## src/rtl/mux8_arb_pkg.sv

```systemverilog
// Shared definitions for the 8-requester round-robin mux arbiter.
// Holds requester/select widths, hold-counter width, FSM encoding and a one-hot helper.
package mux8_arb_pkg;

  localparam int NUM_REQ    = 8;
  localparam int SEL_W      = 3;
  localparam int HOLD_CNT_W = 8;

  typedef enum logic {
    IDLE = 1'b0,
    OWN  = 1'b1
  } arb_state_t;

  function automatic logic [NUM_REQ-1:0] onehot(input logic [SEL_W-1:0] idx);
    logic [NUM_REQ-1:0] vec;
    vec      = '0;
    vec[idx] = 1'b1;
    return vec;
  endfunction

endpackage

```

## src/rtl/mux8_rr_pick.sv

```systemverilog
// rr_pick8: combinational round-robin picker; finds the first set request at or
// above 'start' (wrapping 7->0), optionally ignoring one excluded index.
module rr_pick8
  import mux8_arb_pkg::*;
(
  input  logic [NUM_REQ-1:0] req,
  input  logic [SEL_W-1:0]   start,
  input  logic               exclude_en,
  input  logic [SEL_W-1:0]   exclude_idx,
  output logic               found,
  output logic [SEL_W-1:0]   idx
);

  logic [NUM_REQ-1:0] cand;
  logic [NUM_REQ-1:0] rot;
  logic [SEL_W-1:0]   offset;

  // rot[k] is the candidate k positions past 'start', so bit 0 has top priority.
  generate
    for (genvar gi = 0; gi < NUM_REQ; gi++) begin : g_cand
      assign cand[gi] = req[gi] & ~(exclude_en && (exclude_idx == SEL_W'(gi)));
      assign rot[gi]  = cand[start + SEL_W'(gi)];
    end
  endgenerate

  always_comb begin
    offset = '0;
    for (int k = NUM_REQ - 1; k >= 0; k--) begin
      if (rot[k]) begin
        offset = SEL_W'(k);
      end
    end
  end

  assign found = |rot;
  assign idx   = start + offset;

endmodule

```

## src/rtl/mux8_rr_arbiter.sv

```systemverilog
// Round-robin arbiter driving the select lines of the shared 8:1 single-bit mux.
// Optional hold limit per owner is compiled in with MUX8_ARB_HOLD_LIMIT_EN.
module mux8_rr_arbiter
  import mux8_arb_pkg::*;
#(
  parameter int HOLD_MAX = 16
) (
  input  logic               clk,
  input  logic               rst,
  input  logic [NUM_REQ-1:0] req,
  output logic [NUM_REQ-1:0] grant,
  output logic [SEL_W-1:0]   sel,
  output logic               sel_valid,
  output logic               owner_changed
);

  arb_state_t         state_reg, state_next;
  logic [SEL_W-1:0]   last_owner_reg, last_owner_next;
  logic [NUM_REQ-1:0] grant_reg, grant_next;
  logic [SEL_W-1:0]   sel_reg, sel_next;
  logic               sel_valid_reg, sel_valid_next;
  logic               owner_changed_reg, owner_changed_next;

  logic               pick_found;
  logic [SEL_W-1:0]   pick_idx;
  logic               take_grant;

  generate
    if (HOLD_MAX < 1 || HOLD_MAX > 255) begin : g_hold_max_out_of_range
    end
  endgenerate

`ifdef MUX8_ARB_HOLD_LIMIT_EN
  localparam logic [HOLD_CNT_W-1:0] HOLD_LAST = HOLD_CNT_W'(HOLD_MAX - 1);
  logic [HOLD_CNT_W-1:0] hold_cnt_reg, hold_cnt_next;
`endif

  // While owned, the current owner is excluded so it is always searched last.
  rr_pick8 u_pick (
    .req         (req),
    .start       (last_owner_reg + SEL_W'(1)),
    .exclude_en  (state_reg == OWN),
    .exclude_idx (last_owner_reg),
    .found       (pick_found),
    .idx         (pick_idx)
  );

  always_comb begin
    state_next         = state_reg;
    last_owner_next    = last_owner_reg;
    grant_next         = grant_reg;
    sel_next           = sel_reg;
    sel_valid_next     = sel_valid_reg;
    owner_changed_next = 1'b0;
    take_grant         = 1'b0;
`ifdef MUX8_ARB_HOLD_LIMIT_EN
    hold_cnt_next      = hold_cnt_reg;
`endif

    case (state_reg)
      IDLE: begin
        take_grant = pick_found;
      end
      OWN: begin
        if (!req[last_owner_reg]) begin
          if (pick_found) begin
            take_grant = 1'b1;
          end else begin
            grant_next     = '0;
            sel_valid_next = 1'b0;
            state_next     = IDLE;
          end
        end
`ifdef MUX8_ARB_HOLD_LIMIT_EN
        else if (hold_cnt_reg == HOLD_LAST) begin
          if (pick_found) begin
            take_grant = 1'b1;
          end else begin
            hold_cnt_next = '0;
          end
        end else begin
          hold_cnt_next = hold_cnt_reg + HOLD_CNT_W'(1);
        end
`endif
      end
    endcase

    if (take_grant) begin
      grant_next         = onehot(pick_idx);
      sel_next           = pick_idx;
      sel_valid_next     = 1'b1;
      owner_changed_next = 1'b1;
      last_owner_next    = pick_idx;
      state_next         = OWN;
`ifdef MUX8_ARB_HOLD_LIMIT_EN
      hold_cnt_next      = '0;
`endif
    end
  end

  // last_owner resets to 7 so the first search starts at index 0.
  always_ff @(posedge clk or posedge rst) begin
    if (rst) begin
      state_reg         <= IDLE;
      last_owner_reg    <= SEL_W'(NUM_REQ - 1);
      grant_reg         <= '0;
      sel_reg           <= '0;
      sel_valid_reg     <= 1'b0;
      owner_changed_reg <= 1'b0;
    end else begin
      state_reg         <= state_next;
      last_owner_reg    <= last_owner_next;
      grant_reg         <= grant_next;
      sel_reg           <= sel_next;
      sel_valid_reg     <= sel_valid_next;
      owner_changed_reg <= owner_changed_next;
    end
  end

`ifdef MUX8_ARB_HOLD_LIMIT_EN
  always_ff @(posedge clk or posedge rst) begin
    if (rst) begin
      hold_cnt_reg <= '0;
    end else begin
      hold_cnt_reg <= hold_cnt_next;
    end
  end
`endif

  assign grant         = grant_reg;
  assign sel           = sel_reg;
  assign sel_valid     = sel_valid_reg;
  assign owner_changed = owner_changed_reg;

endmodule

```

## config.mk

```make
export PLATFORM = ihp-sg13g2
export DESIGN_NAME = mux8_rr_arbiter
export DESIGN_NICKNAME = d
export VERILOG_FILES = /design/src/rtl/mux8_arb_pkg.sv /design/src/rtl/mux8_rr_pick.sv /design/src/rtl/mux8_rr_arbiter.sv
export SDC_FILE = /design/constraint.sdc
export NUM_CORES = 1
export LEC_CHECK = 0
export BUFFER_PORTS_ARGS = -buffer_cell sg13g2_buf_2
export CAP_MARGIN = 20
export CORE_ASPECT_RATIO = 1.1
export CORE_MARGIN = 20
export CORE_UTILIZATION = 55
export DETAILED_ROUTE_END_ITERATION = 10
export PLACE_DENSITY = 0.77
export SLEW_MARGIN = 40
export SYNTH_ARGS = -nofsm -noshare
export SYNTH_HDL_FRONTEND = slang
export SYNTH_SLANG_ARGS = --single-unit
```

## constraint.sdc

```tcl
create_clock -name clk -period 2.9 [get_ports clk]
set_clock_uncertainty 0.05 [all_clocks]
set_input_delay 0.87 -clock clk [delete_from_list [all_inputs] [get_ports clk]]
set_output_delay 0.87 -clock clk [all_outputs]
set_load 0.01 [all_outputs]
```

### After elaboration in Yosys (flattened, before gate mapping)

Cells that the tools add are included.

| cells by class | value |
|---|---|
| $add $sub $neg | 9 |
| order comparisons | 11 |
| eq/ne operators | 9 |
| mux-type cells | 43 |
| bitwise operators | 17 |
| reductions and logical operators | 13 |

Operators by type and width:

| cell | count |
|---|---|
| 3-bit by 4-bit less-than comparator with 1-bit output, second input constant | 10 |
| 8-bit 2-to-1 mux | 4 |
| 1-bit binary-select mux with 3-bit select | 9 |
| 3-bit 2-to-1 mux | 8 |
| 1-bit 2-to-1 mux | 20 |
| 3-bit adder, second input constant | 4 |
| 3-bit equality test, second input constant | 4 |
| 1-bit logical AND | 9 |
| 1-bit inverter | 9 |
| 1-bit AND | 8 |
| 8-bit OR reduction | 1 |
| 3-bit by 1-bit adder with 3-bit output, second input constant | 2 |
| 3-bit by 2-bit adder with 3-bit output, second input constant | 2 |
| 3-bit by 2-bit equality test with 1-bit output, second input constant | 2 |
| 3-bit adder | 1 |
| 1-bit demux with 3-bit select | 1 |
| 3-bit by 1-bit equality test with 1-bit output, second input constant | 1 |
| 3-bit by 1-bit greater-or-equal comparator with 1-bit output, second input constant | 1 |
| 3-bit logical NOT | 1 |
| 3-bit AND reduction | 1 |
| 2-bit by 1-bit inequality test with 1-bit output, second input constant | 1 |
| 2-bit inequality test, second input constant | 1 |
| 1-bit case mux with 2 select lines | 1 |
| 2-bit nonzero test | 1 |

| word-level totals | value |
|---|---|
| flip-flop bits (word level) | 17 |
| bits of input ports | 10 |
| output and inout port bits | 13 |
| logic and storage cells | 108 |

### Logic depth before layout (Yosys ltp)

Gate-level depths: netlist (run 1).

| depth | value |
|---|---|
| depth in word-level cells | 20 |
| depth in mapped cells | 13 |
| mapped depth without buffers | 9 |

### By module

A second synthesis (run 1) with hierarchy kept.

| unflattened totals | value |
|---|---|
| cells, all modules | 191 |
| area, all modules | 2828.5 um^2 |

By module, submodules not included:

| module | instances | cells an instance | area an instance (um^2) | seq. area each (um^2) |
|---|---|---|---|---|
| mux8_rr_arbiter | 1 | 79 | 1475.0 | 832.8 |
| rr_pick8 | 1 | 112 | 1353.4 | 0.0 |

### Least setup slack after synthesis (run 1)

OpenSTA, ideal clock, no wires.

| timing | value |
|---|---|
| path kind | input to register |
| from | in req[2] |
| to | reg sel_reg[1], in the netlist sel[1] |
| setup time | 0.120 ns |
| data arrival time | 2.117 ns |
| data required time | 2.730 ns |
| setup slack | 0.613 ns |
| stages | 9 |
| path buffers | 0 |
| cell sequence | mux2_2 mux4_1 nand2b_2 a221oi_1 or2_1 xnor2_1 o21ai_1 xor2_1 mux2_1 |

| on the way | value |
|---|---|
| cells in the longest elaborated chain, start to end | 12 |
| elaborated cells on any way between the ends | 32 |
| those cells by class | 1 x add/sub; 29 x mux; 1 x bitwise; 1 x reduce/logical |

Ends and longest elaborated chain:

| element | line | source |
|---|---|---|
| start, declared | mux8_rr_arbiter.sv:10 | `input logic [NUM_REQ-1:0] req,` |
| 1-bit AND | mux8_rr_pick.sv:21 | `assign cand[gi] = req[gi] & ~(exclude_en && (exclude_idx == SEL_W'(gi)));` |
| 1-bit binary-select mux with 3-bit select | mux8_rr_pick.sv:22 | `assign rot[gi] = cand[start + SEL_W'(gi)];` |
| 1-bit 2-to-1 mux (implied by the code) | mux8_rr_pick.sv:22 |  |
| 3-bit 2-to-1 mux (8 in series) | mux8_rr_pick.sv:29 | `if (rot[k]) begin` |
| 3-bit adder | mux8_rr_pick.sv:36 | `assign idx = start + offset;` |
| end signal, assigned | mux8_rr_arbiter.sv:114 | `sel_reg <= sel_next;` |
| end, declared | mux8_rr_arbiter.sv:20 | `logic [SEL_W-1:0] sel_reg, sel_next;` |

Several ways; a longest one is shown, not always the timed one. The select of a mux whose other input is x is not followed.
A chain may end at the register's enable or synchronous reset.

### Worst setup path after layout (run 1)

Ends and elaborated chain as after synthesis.

==> out/metrics.csv, run 1 <==
stage;metric;value;unit
floorplanning;Well Taps;0;
layout;number of flip-flops in the largest register;8;
global_route;GRT Total Usage;6.024;%
cts;clock sinks;17;
job;MaxCap Viol Count;0;
status;status;complete, no violations;
placed_design;Port Buffer Count;22;
sta;Slew headroom;85.92;%
sta;period utilization;85.38;%
logic_synthesis;largest family of logic cells by synthesized area;multiplexers;
layout;share of post-route cells with drive strength above 1;22.34;%
critical_path;Slowest cell on crit path;xor2_1;
cts;Max clock buf depth;2;
critical_path;CP max stage delay;0.27;ns
logic_synthesis;Synth area leaders;dfrbpq_1 (32%), mux2_1 (7.0%), mux2_2 (6.2%), nand2_1 (6.2%), mux4_1 (5.9%);
cts;TritonCTS clock tree;built;
critical_path;CP arrival;2.49;ns
cts;PostCTS Resize Cnt;0;
layout;Multi-input gate area;1513;µm²
logic_synthesis;Compound-Gate Fraction of Synth Area;13.31;%
logic_synthesis;synthesized area per cell;16.50;µm²
critical_path;Crit Path Max Fanout;5;
floorplanning;Die Width;105.2;µm
logic_synthesis;post-synth design cell area;2575;µm²
layout;FILL cells;236;
sta;final hold vios;0;
logic_synthesis;Main synth FF type;dfrbpq_1;
sta;Max Slew Vio Count;0;
routing;per-cell routed wire length;25.86;µm
placed_design;Final GP Congestion;0.4857;
sta;setup TNS;0;ns
routing;Initial DRT Pass Iterations;4;
critical_path;Critical Path End Type;flop;
logic_synthesis;cell taking the most area after synthesis;dfrbpq_1;
logic_synthesis;simple-gate share of the synthesized area;18.96;%
global_route;overflow left after global routing;0;
critical_path;Worst setup SP type;input port;
placed_design;Placement Setup Slack;0.2488;ns
critical_path;CP Data Required Time;2.92;ns
floorplanning;Core Region;4409;µm²
logic_synthesis;post-synth top area share;32.35;%
layout;Seq. cell area;832.8;µm²
cts;Worst-Skew Late Latency;0.19;ns
logic_synthesis;Synth top cells by count;nand2_1 (22), dfrbpq_1 (17), o21ai_1 (14), a21oi_1 (13);
logic_synthesis;Seq/Total Area, Yosys;32.35;%
layout;nets;197;
sta;worst hold slack;0.2435;ns
routing;Final ANT Viol Nets;0;
sta;RSZ-0062 raised after global routing;false;
logic_synthesis;Yosys warnings;1;
cts;root buffer selected by CTS;buf_2;
routing;routed vias/inst;6.883;
global_route;number of global-route vias before repair;1244;
routing;DRT iter0 DRCs;110;
global_route;initial antenna violation count;0;
cts;Hold Buf Count CTS;0;
floorplanning;die height;111.8;µm
floorplanning;io pins;23;
floorplanning;Initial Util;58.40;%
logic_synthesis;count leader, synth;nand2_1;
logic_synthesis;cells after synthesis;156;
floorplanning;Site Rows;18;
sta;Worst Tran Pin Value;0.3530;ns
floorplanning;Die Footprint;11760;µm²
hold_path;Worst Hold Class;flop to flop;
sta;max-fanout violation count;0;
routing;DRC violations left;0;
layout;ANT cells;0;
global_route;first-pass GRT wire length;7797;µm
routing;via count;1294;
cts;CTS H-tree depth;2;
logic_synthesis;syn_nets;166;
sta;count of final setup violators;0;
routing;Total Wirelength;4861;µm
logic_synthesis;fraction of synthesized area in multiplexers;19.17;%
sta;crit path time final;2.476;ns
layout;area delta synth->final;6.554;%
logic_synthesis;XOR/XNOR Fraction of Synth Area;7.330;%
critical_path;Cell Chain, Critical Path;buf_2 -> mux2_2 -> mux4_1 -> nand2b_2 -> a221oi_1 -> or2_1 -> xnor2_1 -> o21ai_1 -> xor2_1 -> mux2_1;
critical_path;Setup CP Type;input port to flop;
sta;Fmax achieved;403.9;MHz
cts;post-CTS setup buffers;0;
cts;clock edge transition at the registers on the reported setup and hold paths;0.05;ns
layout;Non-Filler Instances;188;
sta;Worst Setup Slack, final;0.4239;ns
logic_synthesis;count of cell types in the netlist;33;
placed_design;# placed instances;180;
logic_synthesis;Synth Register Bits;17;
global_route;pin count of the biggest net entering global routing;9;
cts;cts bufs inserted;5;
placed_design;post-DP HPWL;4006;µm
## worst max-delay path, delay by kind of cell
kind / cells / cell delay, ns
and+or+nand+nor: 2 / 0.23
xor gates and xnor gates: 2 / 0.35
muxes: 3 / 0.51
AOI/OAI and AO/OA: 2 / 0.45
buffers and inverters: 1 / 0.08
## stage by stage
step | util [%] | instance area [µm²]
floorplan | - | 2575
global placement | 60.82 | 2682
detailed placement | 60.82 | 2682
CTS | 62.22 | 2743
global route | 62.22 | 2743
finish | 62.22 | 2743
## layout make-up
cell class / count / share of cell area [%]
clock inverter: 3 / 0.5952
clock buffer: 5 / 1.653
timing repair buffer: 31 / 9.656
inverter: 7 / 2.579
multi-input combinational: 125 / 55.16
sequential: 17 / 30.36
## cells in the final DEF, fill, tap and decap left out
master	count
buf_2	27
nand2_1	22
dfrbpq_1	17
o21ai_1	14
a21oi_1	13
mux2_1	10
xnor2_1	10
buf_1	9
mux2_2	8
nor2_1	8
inv_1	7
a22oi_1	4
mux4_1	4
or2_1	4
or3_1	4
xor2_1	3
nor2b_1	3
inv_2	2
nand2b_1	2
nand2_2	2
a221oi_1	2
nand4_1	2
a21o_1	2
nand3_1	2
inv_16	1
nand2b_2	1
nor2_2	1
nor3_1	1
and4_1	1
nand3b_1	1
or4_1	1
## routing by layer
metal	GRT usage, %	vias to the layer above	wire (µm)
Metal1	-	629	-
Metal3	8.028	70	1869
Metal4	0.1256	0	302
Metal2	17.16	595	2689
Metal5	0	-	0
## cells by family after synthesis
kind of cell / after synthesis
buf+inv: 14
xor+xnor: 13
compound gates: 35
flops: 17
simple gates: 55
mux: 22
## worst paths after layout
kind | start | depth (start not counted) | slack [ns] | end
worst max-delay path | req[2] | 10 | 0.42 | sel[1]
worst min-delay path | grant[7] | 2 | 0.24 | grant[7]
worst max register to register | last_owner_reg[1] | 11 | 0.49 | sel[1]
worst min register to register | grant[7] | 2 | 0.24 | grant[7]
max in group asynchronous | rst | 4 | 1.37 | grant[3]
min in group asynchronous | rst | 2 | 0.95 | sel[0]
Power of run 1 is left out: the tool's default activity adds up to more than one toggle a clock period on the data nets, which glitch-free logic cannot reach.
==> inputs of run 2 (changes only) <==
--- a/config.mk
+++ b/config.mk
@@ -7,12 +7,15 @@
 export LEC_CHECK = 0
 export BUFFER_PORTS_ARGS = -buffer_cell sg13g2_buf_2
 export CAP_MARGIN = 20
+export CELL_PAD_IN_SITES_DETAIL_PLACEMENT = 2
+export CELL_PAD_IN_SITES_GLOBAL_PLACEMENT = 2
 export CORE_ASPECT_RATIO = 1.1
 export CORE_MARGIN = 20
-export CORE_UTILIZATION = 55
+export CORE_UTILIZATION = 38
 export DETAILED_ROUTE_END_ITERATION = 10
-export PLACE_DENSITY = 0.77
+export PLACE_DENSITY_LB_ADDON = 0.1
 export SLEW_MARGIN = 40
 export SYNTH_ARGS = -nofsm -noshare
 export SYNTH_HDL_FRONTEND = slang
+export SYNTH_HIERARCHICAL = 1
 export SYNTH_SLANG_ARGS = --single-unit
==> out/metrics.csv, run 2 <==
stage;metric;value;unit;change
status;status;complete, no violations;;
floorplanning;Initial Util;39.64;%;-19 points
cts;PostCTS Resize Cnt;0;;unchanged
logic_synthesis;Synth Register Bits;17;;unchanged
cts;Worst-Skew Late Latency;0.18;ns;about the same
routing;WL Metal3;2378;µm;+27%
routing;DRC violations left;0;;unchanged
logic_synthesis;count leader, synth;o21ai_1;;
critical_path;CP arrival;2.63;ns;+0.14 ns
layout;number of flip-flops in the largest register;8;;unchanged
layout;area delta synth->final;7.569;%;
cts;TritonCTS clock tree;built;;
global_route;overflow left after global routing;0;;unchanged
logic_synthesis;post-synth design cell area;2829;µm²;+9.9%
critical_path;r2r startpoint;last_owner_reg[1];;
cts;root buffer selected by CTS;buf_4;;
cts;cts bufs inserted;5;;unchanged
logic_synthesis;count of cell types in the netlist;34;;+3.0%
cts;Max clock buf depth;2;;unchanged
sta;Max Slew Vio Count;0;;unchanged
routing;Final ANT Viol Nets;0;;unchanged
layout;Seq. cell area;832.8;µm²;unchanged
logic_synthesis;cells after synthesis;191;;+22%
cts;Hold Buf Count CTS;0;;unchanged
logic_synthesis;Main synth FF type;dfrbpq_1;;
layout;share of post-route cells with drive strength above 1;15.11;%;-7.2 points
routing;routed vias/inst;6.373;;-7.4%
layout;ANT cells;0;;unchanged
logic_synthesis;Seq/Total Area, Yosys;29.44;%;-2.9 points
floorplanning;Well Taps;0;;unchanged
layout;commonest non-fill, non-tap cell in the layout;o21ai_1;;
routing;Total Wirelength;6534;µm;+34%
critical_path;Critical Path Start;last_owner_reg[1];;
cts;CTS H-tree depth;2;;unchanged
layout;most frequent cells in the layout;o21ai_1 (24), buf_2 (22), inv_1 (18);;
critical_path;Setup CP Type;flop to flop;;
sta;period utilization;90.87;%;+5.5 points
routing;via count;1434;;+11%
logic_synthesis;post-synth top area share;29.44;%;-2.9 points
critical_path;Critical Path End Type;flop;;
placed_design;Port Buffer Count;22;;unchanged
logic_synthesis;synthesized area per cell;14.81;µm²;-10%
sta;Fmax achieved;379.5;MHz;-6.0%
sta;setup TNS;0;ns;unchanged
sta;crit path time final;2.635;ns;+0.1592 ns
logic_synthesis;syn_nets;201;;+21%
critical_path;Worst setup SP type;flop;;
hold_path;Worst Hold Class;flop to flop;;
sta;Slew headroom;85.30;%;-0.62 points
logic_synthesis;Synth top cells by count;o21ai_1 (24), dfrbpq_1 (17), nand2_1 (17), mux2_1 (16), inv_1 (15);;
floorplanning;Die Width;122.3;µm;+16%
logic_synthesis;Yosys warnings;4;;+3
placed_design;post-DP HPWL;5457;µm;+36%
floorplanning;Core Region;7136;µm²;+62%
sta;final hold vios;0;;unchanged
layout;FILL cells;500;;+110%
cts;clock sinks;17;;unchanged
global_route;initial antenna violation count;0;;unchanged
logic_synthesis;cell taking the most area after synthesis;dfrbpq_1;;
floorplanning;Site Rows;23;;+5
hold_path;hold_sp;grant[3];;
placed_design;Final GP Congestion;0.4937;;+1.6%
cts;clock edge transition at the registers on the reported setup and hold paths;0.04;ns;about the same
sta;Worst Tran Pin Value;0.3686;ns;+0.01555 ns
routing;Metal4 Routed Length;26;µm;-91%
routing;Initial DRT Pass Iterations;4;;unchanged
floorplanning;io pins;23;;unchanged
global_route;number of global-route vias before repair;1575;;+27%
critical_path;CP Data Required Time;2.90;ns;-0.02 ns
critical_path;Crit Path Max Fanout;8;;+3
global_route;first-pass GRT wire length;10710;µm;+37%
routing;Metal2 wire length;4129;µm;+54%
floorplanning;die height;130.5;µm;+17%
job;MaxCap Viol Count;0;;unchanged
routing;per-cell routed wire length;29.04;µm;+12%
floorplanning;Die Footprint;15950;µm²;+36%
global_route;GRT Total Usage;5.948;%;-0.076 points
layout;Multi-input gate area;1745;µm²;+15%
cts;post-CTS setup buffers;0;;unchanged
sta;max-fanout violation count;0;;unchanged
global_route;pin count of the biggest net entering global routing;9;;unchanged
sta;RSZ-0062 raised after global routing;false;;
logic_synthesis;Synth area leaders;dfrbpq_1 (29%), mux2_1 (10%), o21ai_1 (7.7%), mux4_1 (5.4%), nand2_1 (4.4%);;
routing;DRT iter0 DRCs;35;;-68%
layout;nets;234;;+19%
sta;count of final setup violators;0;;unchanged
[run 2: changes by cell type after synthesis, sizes merged, moves of 4 or more]
cell	previous run	this run
nand2	24	17
o21ai	14	24
nand3b	1	5
inv	7	17
and2	0	11
[run 2: logic make-up (layout without fill, tap and decap cells)]
logic type             count (synthesis)  after routing  share of synthesized area [%]
buffers and inverters                 24             58                          8.852
multiplexers                          20             20                          15.65
AND/OR/NAND/NOR                       72             72                          23.54
flip-flops                            17             17                          29.44
XOR/XNOR                              11             11                          5.645
AO/OA/AOI/OAI                         47             47                          16.86
[run 2: worst paths after layout]
path	end	slack (ns)	cells past startpoint
min	grant[3]	0.24	2
min in group asynchronous	owner_changed	0.90	2
max reg2reg	grant[4]	0.26	13
min reg2reg	grant[3]	0.24	2
max	grant[4]	0.26	13
max in group asynchronous	grant[3]	1.60	3
[run 2: layout make-up]
cell class	count	area share, %
clock inverter	3	0.5367
inverter	17	3.160
timing repair buffer	33	9.183
multi-input combinational	150	57.36
sequential	17	27.37
clock buffer	5	2.385
[run 2: per-stage QoR]
step                std cells  cell area [µm²]  hold WS, ns  setup slack [ns]  utilization [%]
floorplan                 191             2829       0.2405            0.5124                -
global placement          217             2954       0.2285            0.2370            41.39
detailed placement        217             2954       0.2295            0.1275            41.39
CTS                       225             3043       0.2490            0.2613            42.64
global route              225             3043       0.2652          0.002969            42.64
finish                    225             3043       0.2434            0.2647            42.64
[run 2: per-layer routing]
| layer | vias up | track usage (%) | share of wire (%) |
|---|---|---|---|
| Metal1 | 762 | - | - |
| Metal2 | 665 | 16.49 | 63 |
| Metal3 | 7 | 8.079 | 36 |
| Metal4 | 0 | 0 | 0.40 |
| Metal5 | - | 0 | 0 |
[run 2: worst max-delay path: stages, from the launching register on]
cell	delay, ns
dfrbpq_1	0.26
nor2_1	0.10
xnor2_1	0.27
buf_1	0.22
buf_1	0.16
mux2_1	0.20
mux2_1	0.17
and4_1	0.11
a221oi_1	0.25
o21ai_1	0.12
nand2_1	0.06
xnor2_1	0.11
nand3b_1	0.27
o21ai_1	0.15
Power of run 2 is left out for the same reason.
==> inputs of run 3 (changes only) <==
==> constraint.sdc (replaced) <==
create_clock -name clk -period 2.9 [get_ports clk]
set_clock_uncertainty 0.05 [all_clocks]
set_input_delay 0.58 -clock clk [delete_from_list [all_inputs] [get_ports clk]]
set_output_delay 0.58 -clock clk [all_outputs]
set_load 0.01 [all_outputs]
==> out/metrics.csv, run 3 (synthesis results as in run 2) <==
stage;metric;value;unit;change
cts;TritonCTS clock tree;built;;
sta;Worst Setup Slack, final;0.3735;ns;+0.1088 ns
routing;DRT iter0 DRCs;67;;+91%
floorplanning;die height;130.5;µm;unchanged
floorplanning;Well Taps;0;;unchanged
cts;Worst-Skew Late Latency;0.18;ns;about the same
layout;final instance area;3043;µm²;unchanged
global_route;first-pass GRT wire length;10760;µm;+0.48%
status;status;complete, no violations;;
placed_design;Placement Setup Slack;0.4119;ns;+0.2844 ns
layout;FILL cells;512;;+2.4%
cts;post-CTS setup buffers;0;;unchanged
floorplanning;Core Region;7136;µm²;unchanged
sta;Fmax achieved;395.8;MHz;+4.3%
routing;routed vias/inst;6.502;;+2.0%
layout;ANT cells;0;;unchanged
critical_path;CP Data Required Time;2.90;ns;about the same
cts;PostCTS Resize Cnt;0;;unchanged
critical_path;CP arrival;2.52;ns;-0.11 ns
cts;Hold Buf Count CTS;0;;unchanged
placed_design;post-DP HPWL;5639;µm;+3.3%
sta;Slew headroom;85.34;%;about the same
hold_path;Hold Path Sink;grant[7];;
sta;Worst Tran Pin Value;0.3675;ns;-0.001050 ns
critical_path;Worst setup SP type;flop;;
critical_path;Setup CP Type;flop to flop;;
sta;final hold vios;0;;unchanged
critical_path;reg2reg setup slack;0.37;ns;+0.11 ns
placed_design;placed cell areas;2954;µm²;unchanged
sta;count of final setup violators;0;;unchanged
floorplanning;Die Width;122.3;µm;unchanged
layout;most frequent cells in the layout;o21ai_1 (24), buf_2 (22), inv_1 (18);;
critical_path;worst r2r dst;grant[6];;
critical_path;R2R cell count;14;;+1
placed_design;# placed instances;217;;unchanged
sta;period utilization;87.12;%;-3.8 points
placed_design;Port Buffer Count;22;;unchanged
layout;number of flip-flops in the largest register;8;;unchanged
layout;commonest non-fill, non-tap cell in the layout;o21ai_1;;
routing;Final ANT Viol Nets;0;;unchanged
floorplanning;io pins;23;;unchanged
global_route;number of global-route vias before repair;1593;;+1.1%
floorplanning;Die Footprint;15950;µm²;unchanged
sta;RSZ-0062 raised after global routing;false;;
routing;via count;1463;;+2.0%
cts;root buffer selected by CTS;buf_4;;
job;MaxCap Viol Count;0;;unchanged
critical_path;CP max stage delay;0.26;ns;about the same
critical_path;Slowest cell on crit path;nand3b_1;;
routing;per-cell routed wire length;29.80;µm;+2.6%
sta;max-fanout violation count;0;;unchanged
critical_path;r2r startpoint;last_owner_reg[0];;
critical_path;Critical Path End Type;flop;;
cts;clock sinks;17;;unchanged
sta;Max Slew Vio Count;0;;unchanged
sta;setup TNS;0;ns;unchanged
routing;DRC violations left;0;;unchanged
hold_path;hold_sp;grant[7];;
cts;cts bufs inserted;5;;unchanged
global_route;pin count of the biggest net entering global routing;9;;unchanged
routing;Total Wirelength;6704;µm;+2.6%
critical_path;Crit Path Max Fanout;8;;unchanged
sta;crit path time final;2.526;ns;-0.1088 ns
global_route;GRT Total Usage;6.025;%;+0.077 points
cts;Max clock buf depth;2;;unchanged
hold_path;Worst Hold Class;flop to flop;;
global_route;initial antenna violation count;0;;unchanged
hold_path;hold path depth;2;;unchanged
layout;area delta synth->final;7.569;%;unchanged
layout;nets;234;;unchanged
placed_design;Final GP Congestion;0.4924;;-0.26%
cts;CTS H-tree depth;2;;unchanged
layout;share of post-route cells with drive strength above 1;15.11;%;unchanged
floorplanning;Site Rows;23;;unchanged
critical_path;Cell Chain, Critical Path;buf_1 -> xor2_1 -> buf_1 -> xor2_1 -> nor2b_1 -> a22oi_1 -> nand2_1 -> nor3_1 -> nand2_1 -> nand2b_1 -> xnor2_1 -> xnor2_1 -> nand3b_1 -> o21ai_1;;
global_route;overflow left after global routing;0;;unchanged
routing;Initial DRT Pass Iterations;4;;unchanged
floorplanning;Initial Util;39.64;%;unchanged
cts;clock edge transition at the registers on the reported setup and hold paths;0.04;ns;about the same
layout;Non-Filler Instances;225;;unchanged
## run 3: worst max path at each step
stage	start	end	slack [ns]	cells after the start
floorplan	last_owner_reg[0]	grant[4]	0.79	13
global placement	last_owner_reg[0]	grant[7]	0.51	14
detailed placement	last_owner_reg[1]	grant[6]	0.41	12
CTS	last_owner_reg[0]	grant[6]	0.39	14
global route	last_owner_reg[1]	grant[0]	0.06	12
finish	last_owner_reg[0]	grant[6]	0.37	14
## run 3: layout make-up
type	instances	area [µm²]	share of cell area (%)
Multi-Input combinational cell	150	1745	57.36
Sequential cell	17	832.8	27.37
Timing Repair Buffer	33	279.4	9.183
Inverter	17	96.16	3.160
Clock buffer	5	72.58	2.385
Clock inverter	3	16.33	0.5367
## run 3: critical path: cells and delay by family (launching register included)
kind,cells,cell delay [ns]
and+or+nand+nor,6,0.82
xor gates and xnor gates,4,0.57
buffers and inverters,2,0.40
AOI/OAI and AO/OA,2,0.31
DFF,1,0.22
## run 3: metal layers
metal | vias to the layer above | GRT usage [%] | routed length [µm]
Metal1 | 756 | - | -
Metal5 | - | 0 | 0
Metal2 | 686 | 16.46 | 4179
Metal3 | 21 | 8.380 | 2459
Metal4 | 0 | 0 | 64
## run 3: stage by stage
| stage | util, % | hold WS [ns] |
|---|---|---|
| 3_5_place_dp | 41.39 | 0.2363 |
| 4_1_cts | 42.64 | 0.2487 |
| 3_3_place_gp | 41.39 | 0.2281 |
| 2_1_floorplan | - | 0.2405 |
| 5_1_grt | 42.64 | 0.2643 |
| 6_report | 42.64 | 0.2455 |
Power of run 3 is left out for the same reason.
